==> src/rtl/ctrl_pkg.sv <==
// Shared encodings for the multi-cycle MIPS controller: opcodes, func codes,
// ALU operations, FSM states and datapath select values.
package ctrl_pkg;

  localparam logic [5:0] OP_RTYPE = 6'b000000;
  localparam logic [5:0] OP_LW    = 6'b100011;
  localparam logic [5:0] OP_SW    = 6'b101011;
  localparam logic [5:0] OP_BEQ   = 6'b000100;
  localparam logic [5:0] OP_BNE   = 6'b000101;
  localparam logic [5:0] OP_ADDI  = 6'b001000;
  localparam logic [5:0] OP_ANDI  = 6'b001100;
  localparam logic [5:0] OP_J     = 6'b000010;
  localparam logic [5:0] OP_JAL   = 6'b000011;

  localparam logic [5:0] FN_ADD = 6'b100000;
  localparam logic [5:0] FN_SUB = 6'b100010;
  localparam logic [5:0] FN_AND = 6'b100100;
  localparam logic [5:0] FN_OR  = 6'b100101;
  localparam logic [5:0] FN_SLT = 6'b101010;

  localparam logic [2:0] ALU_ADD = 3'b010;
  localparam logic [2:0] ALU_SUB = 3'b110;
  localparam logic [2:0] ALU_AND = 3'b000;
  localparam logic [2:0] ALU_OR  = 3'b001;
  localparam logic [2:0] ALU_SLT = 3'b111;
  localparam logic [2:0] ALU_BAD = 3'b101;

  typedef enum logic [1:0] {
    MODE_ADD  = 2'd0,
    MODE_SUB  = 2'd1,
    MODE_AND  = 2'd2,
    MODE_FUNC = 2'd3
  } alu_mode_t;

  typedef enum logic [3:0] {
    S_FETCH    = 4'd0,
    S_DECODE   = 4'd1,
    S_EXEC_R   = 4'd2,
    S_R_WB     = 4'd3,
    S_EXEC_I   = 4'd4,
    S_I_WB     = 4'd5,
    S_MEM_ADDR = 4'd6,
    S_MEM_RD   = 4'd7,
    S_MEM_WB   = 4'd8,
    S_MEM_WR   = 4'd9,
    S_BRANCH   = 4'd10,
    S_JUMP     = 4'd11,
    S_JAL      = 4'd12,
    S_JR       = 4'd13
  } state_t;

  localparam logic [1:0] DST_RT = 2'b00;
  localparam logic [1:0] DST_RD = 2'b01;
  localparam logic [1:0] DST_RA = 2'b10;

  localparam logic [1:0] WD_ALUOUT = 2'b00;
  localparam logic [1:0] WD_MDR    = 2'b01;
  localparam logic [1:0] WD_PC     = 2'b10;

  localparam logic [1:0] SRCB_B      = 2'b00;
  localparam logic [1:0] SRCB_FOUR   = 2'b01;
  localparam logic [1:0] SRCB_IMM    = 2'b10;
  localparam logic [1:0] SRCB_IMM_SH = 2'b11;

  localparam logic [1:0] PCS_ALU    = 2'b00;
  localparam logic [1:0] PCS_ALUOUT = 2'b01;
  localparam logic [1:0] PCS_JUMP   = 2'b10;
  localparam logic [1:0] PCS_REG    = 2'b11;

  function automatic logic func_supported(input logic [5:0] f);
    case (f)
      FN_ADD, FN_SUB, FN_AND, FN_OR, FN_SLT: func_supported = 1'b1;
      default:                               func_supported = 1'b0;
    endcase
  endfunction

endpackage

==> src/rtl/multicycle_controller_alu_decoder.sv <==
// Maps the FSM's ALU mode (and the R-type func field) to an ALU operation code.
// The unsupported flag reflects func alone so the write-back state can use it.
module alu_decoder
  import ctrl_pkg::*;
#(
  parameter int ALUW = 3
) (
  input  alu_mode_t        alu_mode,
  input  logic [5:0]       func,
  output logic [ALUW-1:0]  alu_operation,
  output logic             unsupported
);

  logic [2:0] op_s;

  // Select operation from mode, falling through to func decode for R-type.
  always_comb begin
    op_s        = ALU_ADD;
    unsupported = ~func_supported(func);
    case (alu_mode)
      MODE_ADD: op_s = ALU_ADD;
      MODE_SUB: op_s = ALU_SUB;
      MODE_AND: op_s = ALU_AND;
      MODE_FUNC: begin
        case (func)
          FN_ADD:  op_s = ALU_ADD;
          FN_SUB:  op_s = ALU_SUB;
          FN_AND:  op_s = ALU_AND;
          FN_OR:   op_s = ALU_OR;
          FN_SLT:  op_s = ALU_SLT;
          default: op_s = ALU_BAD;
        endcase
      end
      default: op_s = ALU_ADD;
    endcase
  end

  assign alu_operation = ALUW'(op_s);

endmodule

==> src/rtl/multicycle_controller.sv <==
// Multi-cycle MIPS control FSM: sequences fetch/decode/execute/memory/write-back
// with a mem_ready handshake and flags unsupported opcodes and R-type funcs.
module multicycle_controller
  import ctrl_pkg::*;
#(
  parameter bit         MEM_HANDSHAKE = 1'b1,
  parameter logic [5:0] JR_OPCODE     = 6'b111111,
  parameter int         ALUW          = 3
) (
  input  logic            clk,
  input  logic            rst,
  input  logic [5:0]      opcode,
  input  logic [5:0]      func,
  input  logic            zero,
  input  logic            mem_ready,
  output logic            pc_write,
  output logic            iord,
  output logic            ir_write,
  output logic            mem_read,
  output logic            mem_write,
  output logic            reg_write,
  output logic [1:0]      reg_dst,
  output logic [1:0]      wd_sel,
  output logic            alu_src_a,
  output logic [1:0]      alu_src_b,
  output logic [1:0]      pc_src,
  output logic [ALUW-1:0] alu_operation,
  output logic            illegal,
  output logic [3:0]      state_dbg
);

  state_t    state_r;
  state_t    decode_next_s;
  logic      decode_ok_s;
  logic      rdy_s;
  alu_mode_t alu_mode_s;
  logic      unsupported_s;
  logic      pc_write_s, ir_write_s, mem_read_s, mem_write_s, reg_write_s, illegal_s;

  assign rdy_s = MEM_HANDSHAKE ? mem_ready : 1'b1;

  alu_decoder #(.ALUW(ALUW)) u_alu_decoder (
    .alu_mode      (alu_mode_s),
    .func          (func),
    .alu_operation (alu_operation),
    .unsupported   (unsupported_s)
  );

  // Opcode dispatch out of DECODE; JR_OPCODE is a parameter so it sits in default.
  always_comb begin
    decode_next_s = S_FETCH;
    decode_ok_s   = 1'b1;
    case (opcode)
      OP_RTYPE:      decode_next_s = S_EXEC_R;
      OP_LW, OP_SW:  decode_next_s = S_MEM_ADDR;
      OP_BEQ, OP_BNE: decode_next_s = S_BRANCH;
      OP_ADDI, OP_ANDI: decode_next_s = S_EXEC_I;
      OP_J:          decode_next_s = S_JUMP;
      OP_JAL:        decode_next_s = S_JAL;
      default: begin
        if (opcode == JR_OPCODE) begin
          decode_next_s = S_JR;
        end else begin
          decode_next_s = S_FETCH;
          decode_ok_s   = 1'b0;
        end
      end
    endcase
  end

  // State register and next-state sequencing.
  always_ff @(posedge clk or posedge rst) begin
    if (rst) begin
      state_r <= S_FETCH;
    end else begin
      case (state_r)
        S_FETCH:    if (rdy_s) state_r <= S_DECODE;
        S_DECODE:   state_r <= decode_next_s;
        S_EXEC_R:   state_r <= S_R_WB;
        S_R_WB:     state_r <= S_FETCH;
        S_EXEC_I:   state_r <= S_I_WB;
        S_I_WB:     state_r <= S_FETCH;
        S_MEM_ADDR: state_r <= (opcode == OP_LW) ? S_MEM_RD : S_MEM_WR;
        S_MEM_RD:   if (rdy_s) state_r <= S_MEM_WB;
        S_MEM_WB:   state_r <= S_FETCH;
        S_MEM_WR:   if (rdy_s) state_r <= S_FETCH;
        S_BRANCH:   state_r <= S_FETCH;
        S_JUMP:     state_r <= S_FETCH;
        S_JAL:      state_r <= S_FETCH;
        S_JR:       state_r <= S_FETCH;
        default:    state_r <= S_FETCH;
      endcase
    end
  end

  // Per-state datapath controls; strobes may follow mem_ready/zero in the same cycle.
  always_comb begin
    pc_write_s  = 1'b0;
    ir_write_s  = 1'b0;
    mem_read_s  = 1'b0;
    mem_write_s = 1'b0;
    reg_write_s = 1'b0;
    illegal_s   = 1'b0;
    iord        = 1'b0;
    reg_dst     = DST_RT;
    wd_sel      = WD_ALUOUT;
    alu_src_a   = 1'b0;
    alu_src_b   = SRCB_B;
    pc_src      = PCS_ALU;
    alu_mode_s  = MODE_ADD;
    case (state_r)
      S_FETCH: begin
        mem_read_s = 1'b1;
        alu_src_b  = SRCB_FOUR;
        ir_write_s = rdy_s;
        pc_write_s = rdy_s;
      end
      S_DECODE: begin
        alu_src_b = SRCB_IMM_SH;
        illegal_s = ~decode_ok_s;
      end
      S_EXEC_R: begin
        alu_src_a  = 1'b1;
        alu_mode_s = MODE_FUNC;
      end
      S_R_WB: begin
        reg_dst     = DST_RD;
        reg_write_s = ~unsupported_s;
        illegal_s   = unsupported_s;
      end
      S_EXEC_I: begin
        alu_src_a = 1'b1;
        alu_src_b = SRCB_IMM;
        if (opcode == OP_ANDI) begin
          alu_mode_s = MODE_AND;
        end else begin
          alu_mode_s = MODE_ADD;
        end
      end
      S_I_WB:     reg_write_s = 1'b1;
      S_MEM_ADDR: begin
        alu_src_a = 1'b1;
        alu_src_b = SRCB_IMM;
      end
      S_MEM_RD: begin
        mem_read_s = 1'b1;
        iord       = 1'b1;
      end
      S_MEM_WB: begin
        reg_write_s = 1'b1;
        wd_sel      = WD_MDR;
      end
      S_MEM_WR: begin
        mem_write_s = 1'b1;
        iord        = 1'b1;
      end
      S_BRANCH: begin
        alu_src_a  = 1'b1;
        alu_mode_s = MODE_SUB;
        pc_src     = PCS_ALUOUT;
        if (opcode == OP_BEQ) begin
          pc_write_s = zero;
        end else begin
          pc_write_s = ~zero;
        end
      end
      S_JUMP: begin
        pc_src     = PCS_JUMP;
        pc_write_s = 1'b1;
      end
      S_JAL: begin
        pc_src      = PCS_JUMP;
        pc_write_s  = 1'b1;
        reg_write_s = 1'b1;
        reg_dst     = DST_RA;
        wd_sel      = WD_PC;
      end
      S_JR: begin
        pc_src     = PCS_REG;
        pc_write_s = 1'b1;
      end
      default: begin
        pc_write_s = 1'b0;
      end
    endcase
  end

  // Strobes are killed for as long as rst is high, not just from the next edge.
  assign pc_write  = pc_write_s  & ~rst;
  assign ir_write  = ir_write_s  & ~rst;
  assign mem_read  = mem_read_s  & ~rst;
  assign mem_write = mem_write_s & ~rst;
  assign reg_write = reg_write_s & ~rst;
  assign illegal   = illegal_s   & ~rst;
  assign state_dbg = state_r;

endmodule

==> config.mk <==
export PLATFORM = ihp-sg13g2
export DESIGN_NAME = multicycle_controller
export DESIGN_NICKNAME = d
export VERILOG_FILES = /design/src/rtl/ctrl_pkg.sv /design/src/rtl/multicycle_controller_alu_decoder.sv /design/src/rtl/multicycle_controller.sv
export SDC_FILE = /design/constraint.sdc
export NUM_CORES = 1
export LEC_CHECK = 0
export BUFFER_PORTS_ARGS = -buffer_cell sg13g2_buf_2
export CORE_MARGIN = 25
export CORE_UTILIZATION = 24
export CTS_CLUSTER_SIZE = 7
export DETAILED_ROUTE_END_ITERATION = 8
export GPL_TIMING_DRIVEN = 0
export HOLD_SLACK_MARGIN = 0.05
export PLACE_DENSITY = 0.5
export SYNTH_ARGS = -nofsm -noshare
export SYNTH_HDL_FRONTEND = slang
export SYNTH_SLANG_ARGS = --single-unit
==> constraint.sdc <==
create_clock -name clk -period 1.4 [get_ports clk]
set_clock_uncertainty 0.2 [all_clocks]
set_input_delay 0.07 -clock clk [delete_from_list [all_inputs] [get_ports clk]]
set_output_delay 0.07 -clock clk [all_outputs]
set_load 0.02 [all_outputs]
Word level (Yosys, flattened, before mapping)

Cells that the tools add are included.

Memory bits (read-only): 0
Bits in registers: 4
Memories kept: 0
Bits in writable memories: 0
Bits in latches: 0

Bitwise logic cells: 10
Reductions and logical operators: 16
Equal/unequal tests: 33
Mux-type cells: 27
$add $sub $neg: 0
Shift-type cells: 0
Div/mod/pow operators: 0
$mul: 0
Order comparisons: 0

Operators by type and width:

| kind                                                             | number |
|---|---|
| 6-bit == test (second input constant)                            | 8 |
| 4-bit one-hot mux with 7 select lines                            | 1 |
| 4-bit == test (second input constant)                            | 6 |
| 4-bit one-hot mux with 6 select lines                            | 1 |
| 4-bit two-way mux                                                | 5 |
| 2-bit one-hot mux with 3 select lines                            | 3 |
| 4-bit by 3-bit == test with 1-bit output (second input constant) | 4 |
| 3-bit one-hot mux with 5 select lines                            | 1 |
| 2-bit OR reduction                                               | 7 |
| 6-bit by 2-bit == test with 1-bit output (second input constant) | 2 |
| 6-bit by 3-bit == test with 1-bit output (second input constant) | 2 |
| 6-bit by 4-bit == test with 1-bit output (second input constant) | 2 |
| 3-bit one-hot mux with 4 select lines                            | 1 |
| 1-bit two-way mux                                                | 9 |
| 9-bit OR reduction                                               | 1 |
| 4-bit by 2-bit == test with 1-bit output (second input constant) | 2 |
| 2-bit one-hot mux with 2 select lines                            | 2 |
| 1-bit AND                                                        | 6 |
| 6-bit logical NOT                                                | 1 |
| 2-bit inequality test (second input constant)                    | 3 |
| 3-bit OR reduction                                               | 2 |
| 5-bit OR reduction                                               | 1 |
| 2-bit == test (second input constant)                            | 2 |
| 4-bit by 1-bit == test with 1-bit output (second input constant) | 1 |
| 9 further kinds                                                  | 13 |

Depth between registers and ports, before layout

Gate-level depths: netlist of the first run.

Word-level depth: 6
Mapped depth: 6
Gate-level depth less buffers: 5

By module

A second synthesis of the first run with hierarchy kept.

Cells, all modules: 131
Area, all modules: 1426.0 sq um

By module, submodules not included:

| module                | instances | cells each | area an instance (sq um) |
|---|---|---|---|
| multicycle_controller | 1         | 116        | 1289.9 |
| alu_decoder           | 1         | 15         | 136.1 |

Least setup slack after synthesis of the first run

OpenSTA, ideal clock, no wires.

Kind: register to output
Start point: register state_r[1] (netlist: state_dbg[1])
End point: output port reg_write
Setup slack: 0.099 ns
Data arrival time: 1.031 ns
Data required time: 1.130 ns
Cell stages (with the launch flop): 6
Cell sequence: dfrbpq_1 -> buf_2 -> nand2_1 -> nor2_1 -> a22oi_1 -> nor2_1

Longest elaborated chain between the ends: 4
Elaborated cells between the ends (all ways): 7

RTL lines:

| what                                                                      | line                         | RTL |
|---|---|---|
| from (decl)                                                               | multicycle_controller.sv:32  | `state_t state_r;` |
| from (signal assigned)                                                    | multicycle_controller.sv:78  | `S_DECODE: state_r <= decode_next_s;` |
| from (signal assigned)                                                    | multicycle_controller.sv:83  | `S_MEM_ADDR: state_r <= (opcode == OP_LW) ? S_MEM_RD : S_MEM_WR;` |
| 4-bit == test or 4-bit by 3-bit == test with 1-bit output (tied branches) | multicycle_controller.sv:111 | `case (state_r)` |
| 3-bit OR reduction (no source line)                                       | --                           |  |
| 1-bit one-hot mux with 2 select lines (*)                                 | multicycle_controller.sv:111 |  |
| 1-bit AND (*)                                                             | multicycle_controller.sv:193 | `assign reg_write = reg_write_s & ~rst;` |
| to (decl)                                                                 | multicycle_controller.sv:21  | `output logic reg_write,` |

Every way passes the cells marked *; elsewhere a longest branch is shown, timed or not.

Worst setup path after layout of the first run

Start point: register state_r[1] (netlist: state_dbg[1])
End point: output port pc_write

Longest elaborated chain between the ends: 4
Elaborated cells between the ends (all ways): 8

RTL lines:

| what                                      | line                         | RTL |
|---|---|---|
| 4-bit == test                             | multicycle_controller.sv:111 |  |
| 3-bit OR reduction (no source line)       | --                           |  |
| 1-bit one-hot mux with 3 select lines (*) | multicycle_controller.sv:111 |  |
| 1-bit AND (*)                             | multicycle_controller.sv:189 | `assign pc_write = pc_write_s & ~rst;` |
| to (decl)                                 | multicycle_controller.sv:16  | `output logic pc_write,` |

Marked as above.

==> results of run 1 <==
-- cells in the mapped netlist, types with 3 or more instances --
| cell type | n | share of area |
|---|---|---|
| nor2b_1 | 6 | 0.040 |
| nor2_1 | 16 | 0.086 |
| nand2b_1 | 7 | 0.047 |
| dfrbpq_1 | 4 | 0.14 |
| a21o_1 | 3 | 0.028 |
| and2_1 | 8 | 0.054 |
| and4_1 | 3 | 0.032 |
| buf_8 | 3 | 0.052 |
| a21oi_1 | 8 | 0.054 |
| nand2_1 | 8 | 0.043 |
| o21ai_1 | 11 | 0.074 |
| nand3_1 | 6 | 0.040 |
| inv_1 | 5 | 0.020 |
| nor3_1 | 12 | 0.081 |
| nand4_1 | 3 | 0.024 |
| a22oi_1 | 5 | 0.040 |
-- worst max-delay path by stage --
stage / end / slack [ns] / cells after the start
floorplan: reg_write / 0.1 / 5
global placement: illegal / 0.14 / 7
detailed placement: illegal / -0.06 / 8
CTS: illegal / -0.02 / 8
global route: illegal / -0.007 / 7
finish: pc_write / 0.08 / 8
-- metal layers --
metal / routed length (um) / up-vias / part of all wire / global-route usage
Metal2: 2540 / 472 / 0.57 / 0.0961
Metal5: 0 / - / 0 / 0
Metal1: - / 551 / - / -
Metal3: 1890 / 5 / 0.43 / 0.0584
Metal4: 14 / 0 / 0.0032 / 0
-- what timing repair did --
| action | 4_1_cts | 5_1_grt |
|---|---|---|
| gates resized for setup | 13 | 14 |
| hold buffers | 3 | 0 |
| setup endpoints to repair | 8 | 10 |
| setup buffers | 1 | 7 |
| hold endpoints to repair | 4 | 0 |
| pin swaps | 2 | 5 |
-- final cells by class --
type	count	area, um2	area share
Multi-Input combinational cell	106	1030	0.512
Inverter	6	34.5	0.0172
Timing Repair Buffer	54	602	0.300
Clock buffer	3	43.5	0.0217
Sequential cell	4	203	0.101
Buffer	7	94.3	0.0471
-- kinds of logic after synthesis --
logic type | Yosys count | synth area share
buf+inv | 14 | 0.113
flops | 4 | 0.145
compound gates | 28 | 0.207
simple gates | 74 | 0.487
xor+xnor | 2 | 0.0215
mux | 2 | 0.0268
-- power groups by stage --
stage               registers, W  logic (W)  clock network, W
finish                  0.000245   0.000906          0.000109
global placement        0.000230   0.000697                 0
global route            0.000250   0.000985          0.000120
detailed placement      0.000230   0.000723                 0
floorplan               0.000248   0.000451                 0
CTS                     0.000230   0.000797          0.000111
-- metrics by stage --
step | area [um2] | power, W | setup WS, ns | util | hold WS, ns
after floorplan | 1350 | 0.000698 | 0.0987 | - | -0.00411
after global placement | 1680 | 0.000926 | 0.137 | 0.314 | 0.151
after detailed placement | 1730 | 0.000953 | -0.0558 | 0.324 | 0.151
after CTS | 1880 | 0.00114 | -0.0174 | 0.351 | 0.0625
after global routing | 2000 | 0.00135 | -0.00675 | 0.375 | 0.0797
final | 2000 | 0.00126 | 0.0764 | 0.375 | 0.0675
==> results.txt, run 1 <==
Cells after DPL - 167
Area grow syn2layout - 48.3%
CTS sink count - 4
Slew Viols, Final - 0
Htree depth - 1
GR Overflow Total - 0
Crit path kind - reg -> out
Cell Pwr Density - 629 nW/um2
Status - finished, final reports clean
Pint - 0.000727 W
Worst Hold Class - in -> async
Placed wire-length estimate - 3620 um
Switching power - 0.000533 W
Die Height - 125 um
Slowest Stage Delay on Critical Path - 0.20 ns
GPL Wtd Cong - 0.511
Final hold violation count - 0
Drt total wl - 4440 um
Syn avg cell area - 10.9 um2
CP top delay family - buffers and inverters
Switching Fraction - 0.423
Reg2reg end - state_dbg[3]
I/O Pins - 39
Largest net degree at the start of global routing - 9
First-pass GRT wire length - 6720 um
Worst path most repeated cell - buf_2
Most common cell after layout, fill and taps aside - buf_2
RR Startpoint - state_dbg[2]
Power share of the combinational group - 0.719
Max FFs per register - 4
Worst rel slew slack - 0.918
Vias in the first global route - 1,030
Seq/Total Area, Yosys - 0.145
#FFs+latches synth - 4
Worst-Skew Late Latency - 0.16 ns
Layout Cells excl Fill - 180
Tcrit/Tclk final - 0.945
Post-Syn Nets - 140
Drt initial violations - 53
Yosys cell types - 27
Sequential fraction of design power - 0.194
Filler cell count - 383
Routed len/inst - 24.6 um
Most frequent cells in the layout - 39 x buf_2, 15 x nor2_1, 12 x nor3_1, 11 x o21ai_1, 11 x buf_1
DR DRC count - 0
All-Layer GR Usage - 0.0375
Vias per cell - 5.71
CP max FO - 8
Buf+Inv Stages, Crit Path - 3
Initial antenna violation count - 0
CP startpoint kind - flop
Starting Density - 0.253
Ys Warns - 1
Max VDD drop - 2210 uV
Clock share of power - 0.087
CP max stage cell - dfrbpq_2
Arrival @ worst endpoint - 1.05 ns
Tapcells - 0
Via count - 1,028
CTS tree - done
Routed Antenna Nets - 0
Share of cells above drive strength 1 - 0.350
Register-to-Register Path Depth - 8
Worst endpoint required time - 1.13 ns
Core Box Area - 5340 um2
First-pass DRT Iterations - 4
N_diodes - 0
Crit end category - output port
Setup Viol. Count Final - 0
Longest Clk Path Bufs - 2
Nets - 198
DIE WIDTH - 125 um
Clock slew at reported path FFs - 0.03 ns
Main synth FF type - dfrbpq_1
Gate Count Post-Synth - 124
Leakage power - 217 nW
Pins over their fanout limit - 0
Port Buffer Count - 36
Slew @ Worst Pin - 0.206 ns
CTS buffer count - 3
Max Freq - 0.756 GHz
Mapped cell area - 1350 um2
Setup TNS - 0 ns
Max-cap viol count - 0
Min Tclk post-route - 1.32 ns
CP startpoint - state_dbg[1]
Clk root buf - buf_4
CP cell instances - buf_2 -> buf_8 -> nor2b_2 -> nand3_1 -> o21ai_1 -> a21oi_1 -> nor2_1 -> buf_2
Row count - 19
Die area - 15,600 um2
Worst R2R Setup Slack - 0.10 ns
Note: power is estimated with default switching activity, not from simulation.
==> inputs of run 2 (changes only) <==
- CAP_MARGIN: default -> 10
- CORE_AREA: default -> 25 25 88 91
- CORE_MARGIN: 25 -> default
- CORE_UTILIZATION: 24 -> default
- DIE_AREA: default -> 0 0 113 116
- PLACE_DENSITY: 0.5 -> 0.66
==> results.txt, run 2 (synthesized netlist as in run 1, its figures left out) <==
Routed Antenna Nets - 0 (unchanged)
DIE WIDTH - 113 um (was 125 um)
Placed wire-length estimate - 3500 um (was 3620 um)
Tcrit/Tclk final - 0.957 (was 0.945)
Vias per cell - 5.80 (was 5.71)
Area of the multi-input gates - 1040 um2 (was 1030 um2)
Cell Pwr Density - 618 nW/um2 (was 629 nW/um2)
GPL Wtd Cong - 0.491 (was 0.511)
Most common cell after layout, fill and taps aside - buf_2 (unchanged)
Filler cell count - 259 (was 383)
Placed instance area - 1730 um2 (unchanged)
Longest Clk Path Bufs - 2 (unchanged)
DR DRC count - 0 (unchanged)
N_diodes - 0 (unchanged)
Setup Viol. Count Final - 0 (unchanged)
CP cell instances - buf_8 -> buf_4 -> nor2_2 -> buf_8 -> nand3_1 -> a21oi_2 -> and2_1 -> a21o_1 (was buf_2 -> buf_8 -> nor2b_2 -> nand3_1 -> o21ai_1 -> a21oi_1 -> nor2_1 -> buf_2)
Largest net degree at the start of global routing - 9 (unchanged)
Most frequent cells in the layout - 40 x buf_2, 14 x nor2_1, 12 x nor3_1, 11 x o21ai_1 (was 39 x buf_2, 15 x nor2_1, 12 x nor3_1, 11 x o21ai_1, 11 x buf_1)
Starting Density - 0.337 (was 0.253)
Max-cap viol count - 0 (unchanged)
Max FFs per register - 4 (unchanged)
RR Startpoint - state_dbg[2] (unchanged)
Tapcells - 0 (unchanged)
Slew Viols, Final - 0 (unchanged)
CTS buffer count - 3 (unchanged)
Slowest Stage Delay on Critical Path - 0.19 ns (was 0.20 ns)
Drt initial violations - 79 (was 53)
Port Buffer Count - 36 (unchanged)
Nets - 195 (was 198)
Reg2reg end - state_dbg[0] (was state_dbg[3])
Register-to-Register Path Depth - 8 (unchanged)
Worst endpoint required time - 1.22 ns (was 1.13 ns)
CP Capture Point - state_dbg[0] (was pc_write)
CP max stage cell - dfrbpq_2 (unchanged)
CP max FO - 8 (unchanged)
Min Tclk post-route - 1.34 ns (was 1.32 ns)
Share of cells above drive strength 1 - 0.373 (was 0.350)
Vias in the first global route - 993 (was 1,030)
Die area - 13,100 um2 (was 15,600 um2)
Final hold violation count - 0 (unchanged)
Worst path most repeated cell - buf_8 (was buf_2)
All-Layer GR Usage - 0.0443 (was 0.0375)
Max Freq - 0.746 GHz (was 0.756 GHz)
Slew @ Worst Pin - 0.213 ns (was 0.206 ns)
Arrival @ worst endpoint - 1.16 ns (was 1.05 ns)
Area grow syn2layout - 45.0% (was 48.3%)
Leakage power - 140 nW (was 217 nW)
CP startpoint kind - flop (unchanged)
Final Cell Area - 1960 um2 (was 2000 um2)
Clock slew at reported path FFs - 0.03 ns (about the same)
Via count - 1,026 (was 1,028)
GR Overflow Total - 0 (unchanged)
Crit path kind - reg -> reg (was reg -> out)
Worst rel slew slack - 0.915 (was 0.918)
Htree depth - 1 (unchanged)
Register Area - 203 um2 (unchanged)
Routed len/inst - 24.4 um (was 24.6 um)
Worst Hold Class - in -> async (unchanged)
CTS tree - done (unchanged)
Drt total wl - 4320 um (was 4440 um)
Die Height - 116 um (was 125 um)
CTS sink count - 4 (unchanged)
Clk root buf - buf_2 (was buf_4)
Worst-Skew Late Latency - 0.13 ns (was 0.16 ns)
I/O Pins - 39 (unchanged)
Final core occ - 0.489 (was 0.375)
Max VDD drop - 8860 uV (was 2210 uV)
First-pass DRT Iterations - 4 (unchanged)
Crit end category - flop (was output port)
Core Box Area - 4010 um2 (was 5340 um2)
Status - finished, final reports clean (unchanged)
Row count - 17 (was 19)
Initial antenna violation count - 0 (unchanged)
RSZ-0062 raised after global routing - false
Pins over their fanout limit - 0 (unchanged)
Worst R2R Setup Slack - 0.06 ns (was 0.10 ns)
First-pass GRT wire length - 6540 um (was 6720 um)
CP startpoint - state_dbg[2] (was state_dbg[1])
## run 2: cell count changes in the layout (fill, tap and decap cells not counted), moves of 2 or more
cell	change
buf_8	+4
buf_1	-3
buf_16	-2
buf_4	-2
## run 2: worst min-delay path by stage
stage                 start            to  depth (start not counted)  slack [ns]
6_report                rst  state_dbg[0]                          2        0.08
5_1_grt           opcode[1]  state_dbg[0]                          4        0.09
4_1_cts                 rst  state_dbg[0]                          2        0.08
3_5_place_dp   state_dbg[2]  state_dbg[2]                          1        0.15
3_3_place_gp      mem_ready  state_dbg[2]                          3        0.15
2_1_floorplan           rst       illegal                          1      -0.004
## run 2: critical path: cells and delay by family (launching register included)
kind	cells	cell delay, ns
AOI/OAI and AO/OA	2	0.22
DFF	1	0.19
and+or+nand+nor	3	0.33
buffers and inverters	3	0.27
## run 2: per-layer routing
| layer | routed length, um | GRT usage | vias to the layer above |
|---|---|---|---|
| Metal5 | 0 | 0 | - |
| Metal4 | 73 | 0 | 0 |
| Metal3 | 1780 | 0.0624 | 17 |
| Metal2 | 2470 | 0.121 | 465 |
| Metal1 | - | - | 544 |
## run 2: final cells by class
class | instances | area share
inverter | 6 | 0.0176
buffer | 8 | 0.0685
sequential | 4 | 0.104
multi-input combinational | 106 | 0.529
clock buffer | 3 | 0.0139
timing repair buffer | 50 | 0.268
## run 2: power by group
group	internal, W	switching (W)	total [W]
combinational	0.000433	0.000474	0.000907
sequential	0.000214	0.0000213	0.000235
clock	0.0000417	0.0000274	0.0000692
total	0.000689	0.000523	0.00121
## run 2: metrics by stage
step | hold WS [ns] | setup WS [ns] | total power, W | instances | TNS (ns)
4_1_cts | 0.0763 | -0.000273 | 0.00106 | 173 | -0.000273
2_1_floorplan | -0.00411 | 0.0987 | 0.000698 | 124 | 0
6_report | 0.0808 | 0.0600 | 0.00121 | 177 | 0
3_5_place_dp | 0.152 | -0.0476 | 0.000946 | 167 | -0.0653
5_1_grt | 0.0875 | 0.00119 | 0.00130 | 177 | 0
3_3_place_gp | 0.146 | 0.173 | 0.000908 | 160 | 0
## run 2: what timing repair did
item	4_1_cts	5_1_grt
hold endpoints to repair	3	0
setup buffers	1	5
resized for setup	9	19
pin swaps	2	9
setup endpoints to repair	8	9
hold buffers	2	0
==> inputs of run 3 (changes only) <==
- PLACE_DENSITY: 0.66 -> 0.57
==> results.txt, run 3 (synthesized netlist as in run 1, its figures left out) <==
Status - finished, final reports clean (unchanged)
DIE WIDTH - 113 um (unchanged)
Starting Density - 0.337 (unchanged)
Max FFs per register - 4 (unchanged)
CP max FO - 8 (unchanged)
Via count - 1,036 (was 1,026)
WL Metal2 - 2400 um (was 2470 um)
Most common cell after layout, fill and taps aside - buf_2 (unchanged)
Die area - 13,100 um2 (unchanged)
Largest net degree at the start of global routing - 9 (unchanged)
All-Layer GR Usage - 0.0438 (was 0.0443)
CTS buffer count - 3 (unchanged)
CTS tree - done (unchanged)
Port Buffer Count - 36 (unchanged)
GR Overflow Total - 0 (unchanged)
Slew Viols, Final - 0 (unchanged)
N_diodes - 0 (unchanged)
Core Box Area - 4010 um2 (unchanged)
Pre-CTS setup slack - 0.0108 ns (was -0.0476 ns)
Area grow syn2layout - 42.6% (was 45.0%)
Crit end category - output port (was flop)
DR DRC count - 0 (unchanged)
CP startpoint kind - flop (unchanged)
Die Height - 116 um (unchanged)
Tcrit/Tclk final - 0.952 (was 0.957)
Min setup slack post-route - 0.0674 ns (was 0.0600 ns)
Register-to-Register Path Depth - 8 (unchanged)
First-pass DRT Iterations - 4 (unchanged)
Min Tclk post-route - 1.33 ns (was 1.34 ns)
Final hold violation count - 0 (unchanged)
Longest Clk Path Bufs - 2 (unchanged)
Leakage power - 136 nW (was 140 nW)
Pins over their fanout limit - 0 (unchanged)
Clock slew at reported path FFs - 0.03 ns (about the same)
Routed Antenna Nets - 0 (unchanged)
Drt total wl - 4250 um (was 4320 um)
Tapcells - 0 (unchanged)
Worst hold path depth - 4
Metal4 wire len - 44 um (was 73 um)
Row count - 17 (unchanged)
Nets - 195 (unchanged)
Arrival @ worst endpoint - 1.06 ns (was 1.16 ns)
Drt initial violations - 64 (was 79)
Worst endpoint required time - 1.13 ns (was 1.22 ns)
Worst rel slew slack - 0.913 (was 0.915)
Vias in the first global route - 1,063 (was 993)
Clk root buf - buf_2 (unchanged)
Placed wire-length estimate - 3430 um (was 3500 um)
Initial antenna violation count - 0 (unchanged)
Worst-Skew Late Latency - 0.13 ns (about the same)
I/O Pins - 39 (unchanged)
Worst Hold Class - in -> reg (was in -> async)
Routed len/inst - 24.0 um (was 24.4 um)
Metal3 wire len - 1810 um (was 1780 um)
Most frequent cells in the layout - 42 x buf_2, 13 x nor2_1, 12 x nor3_1, 11 x o21ai_1 (was 40 x buf_2, 14 x nor2_1, 12 x nor3_1, 11 x o21ai_1)
Cell Pwr Density - 609 nW/um2 (was 618 nW/um2)
Setup Viol. Count Final - 0 (unchanged)
GPL Wtd Cong - 0.496 (was 0.491)
Slew @ Worst Pin - 0.219 ns (was 0.213 ns)
Setup TNS - 0 ns (unchanged)
Max-cap viol count - 0 (unchanged)
Max Freq - 0.750 GHz (was 0.746 GHz)
First-pass GRT wire length - 6600 um (was 6540 um)
Share of cells above drive strength 1 - 0.367 (was 0.373)
Htree depth - 1 (unchanged)
Crit path kind - reg -> out (was reg -> reg)
Vias per cell - 5.85 (was 5.80)
CTS sink count - 4 (unchanged)
Max VDD drop - 3700 uV (was 8860 uV)
run 3: cell types whose count changed in the layout (fill, tap and decap cells not counted):
cell	previous run	this run
a21oi_1	6	7
nor2_1	14	13
buf_2	40	42
a21oi_2	3	2
buf_8	8	6
nor2_2	3	4
dfrbpq_1	0	1
dfrbpq_2	4	3
run 3: final timing paths:
kind	start	end	slack [ns]
setup / recovery	state_dbg[2]	illegal	0.07
hold / removal	opcode[1]	state_dbg[0]	0.07
setup reg to reg	state_dbg[2]	state_dbg[3]	0.09
hold reg to reg	state_dbg[2]	state_dbg[1]	0.29
max in group asynchronous	rst	state_dbg[2]	0.90
min in group asynchronous	rst	state_dbg[3]	0.08
run 3: layout make-up:
type / count / area [um2]
clock buffers: 3 / 27.2
multi-input cells: 106 / 1030
fillers: 284 / 2080
plain buffers: 8 / 118
inverters: 6 / 34.5
repair buffers: 50 / 512
flip-flops and latches: 4 / 201
run 3: power breakdown:
part	total [W]	internal, W	switching, W
Clock	0.0000666	0.0000416	0.0000249
Sequential	0.000236	0.000213	0.0000227
Combinational	0.000872	0.000404	0.000468
Total	0.00117	0.000659	0.000515
run 3: per-stage QoR:
stage / utilization / total power (W) / hold slack (ns) / instances / area [um2]
after floorplan: - / 0.000698 / -0.00411 / 124 / 1350
after global placement: 0.419 / 0.000915 / 0.151 / 160 / 1680
after detailed placement: 0.431 / 0.000946 / 0.143 / 167 / 1730
after CTS: 0.455 / 0.00106 / 0.0746 / 173 / 1820
after global routing: 0.481 / 0.00126 / 0.0987 / 177 / 1930
final: 0.481 / 0.00117 / 0.0714 / 177 / 1930
run 3: timing repair:
action	4_1_cts	5_1_grt
pin swaps	2	6
endpoints found under the hold margin	3	0
resized for setup	8	16
setup buffers	1	4
hold buffers	2	0
setup endpoints to repair	6	13
run 3: worst max-delay path, cell delays in order, from the launching register on:
cell,delay (ns)
dfrbpq_2,0.19
buf_8,0.08
buf_4,0.09
nor2_2,0.10
nand2_2,0.10
a21oi_2,0.07
nand3_1,0.10
a21oi_1,0.09
buf_2,0.12
run 3: layer usage:
layer / part of all wire / global-route usage
Metal2: 0.56 / 0.113
Metal3: 0.43 / 0.0672
Metal5: 0 / 0
Metal4: 0.010 / 0
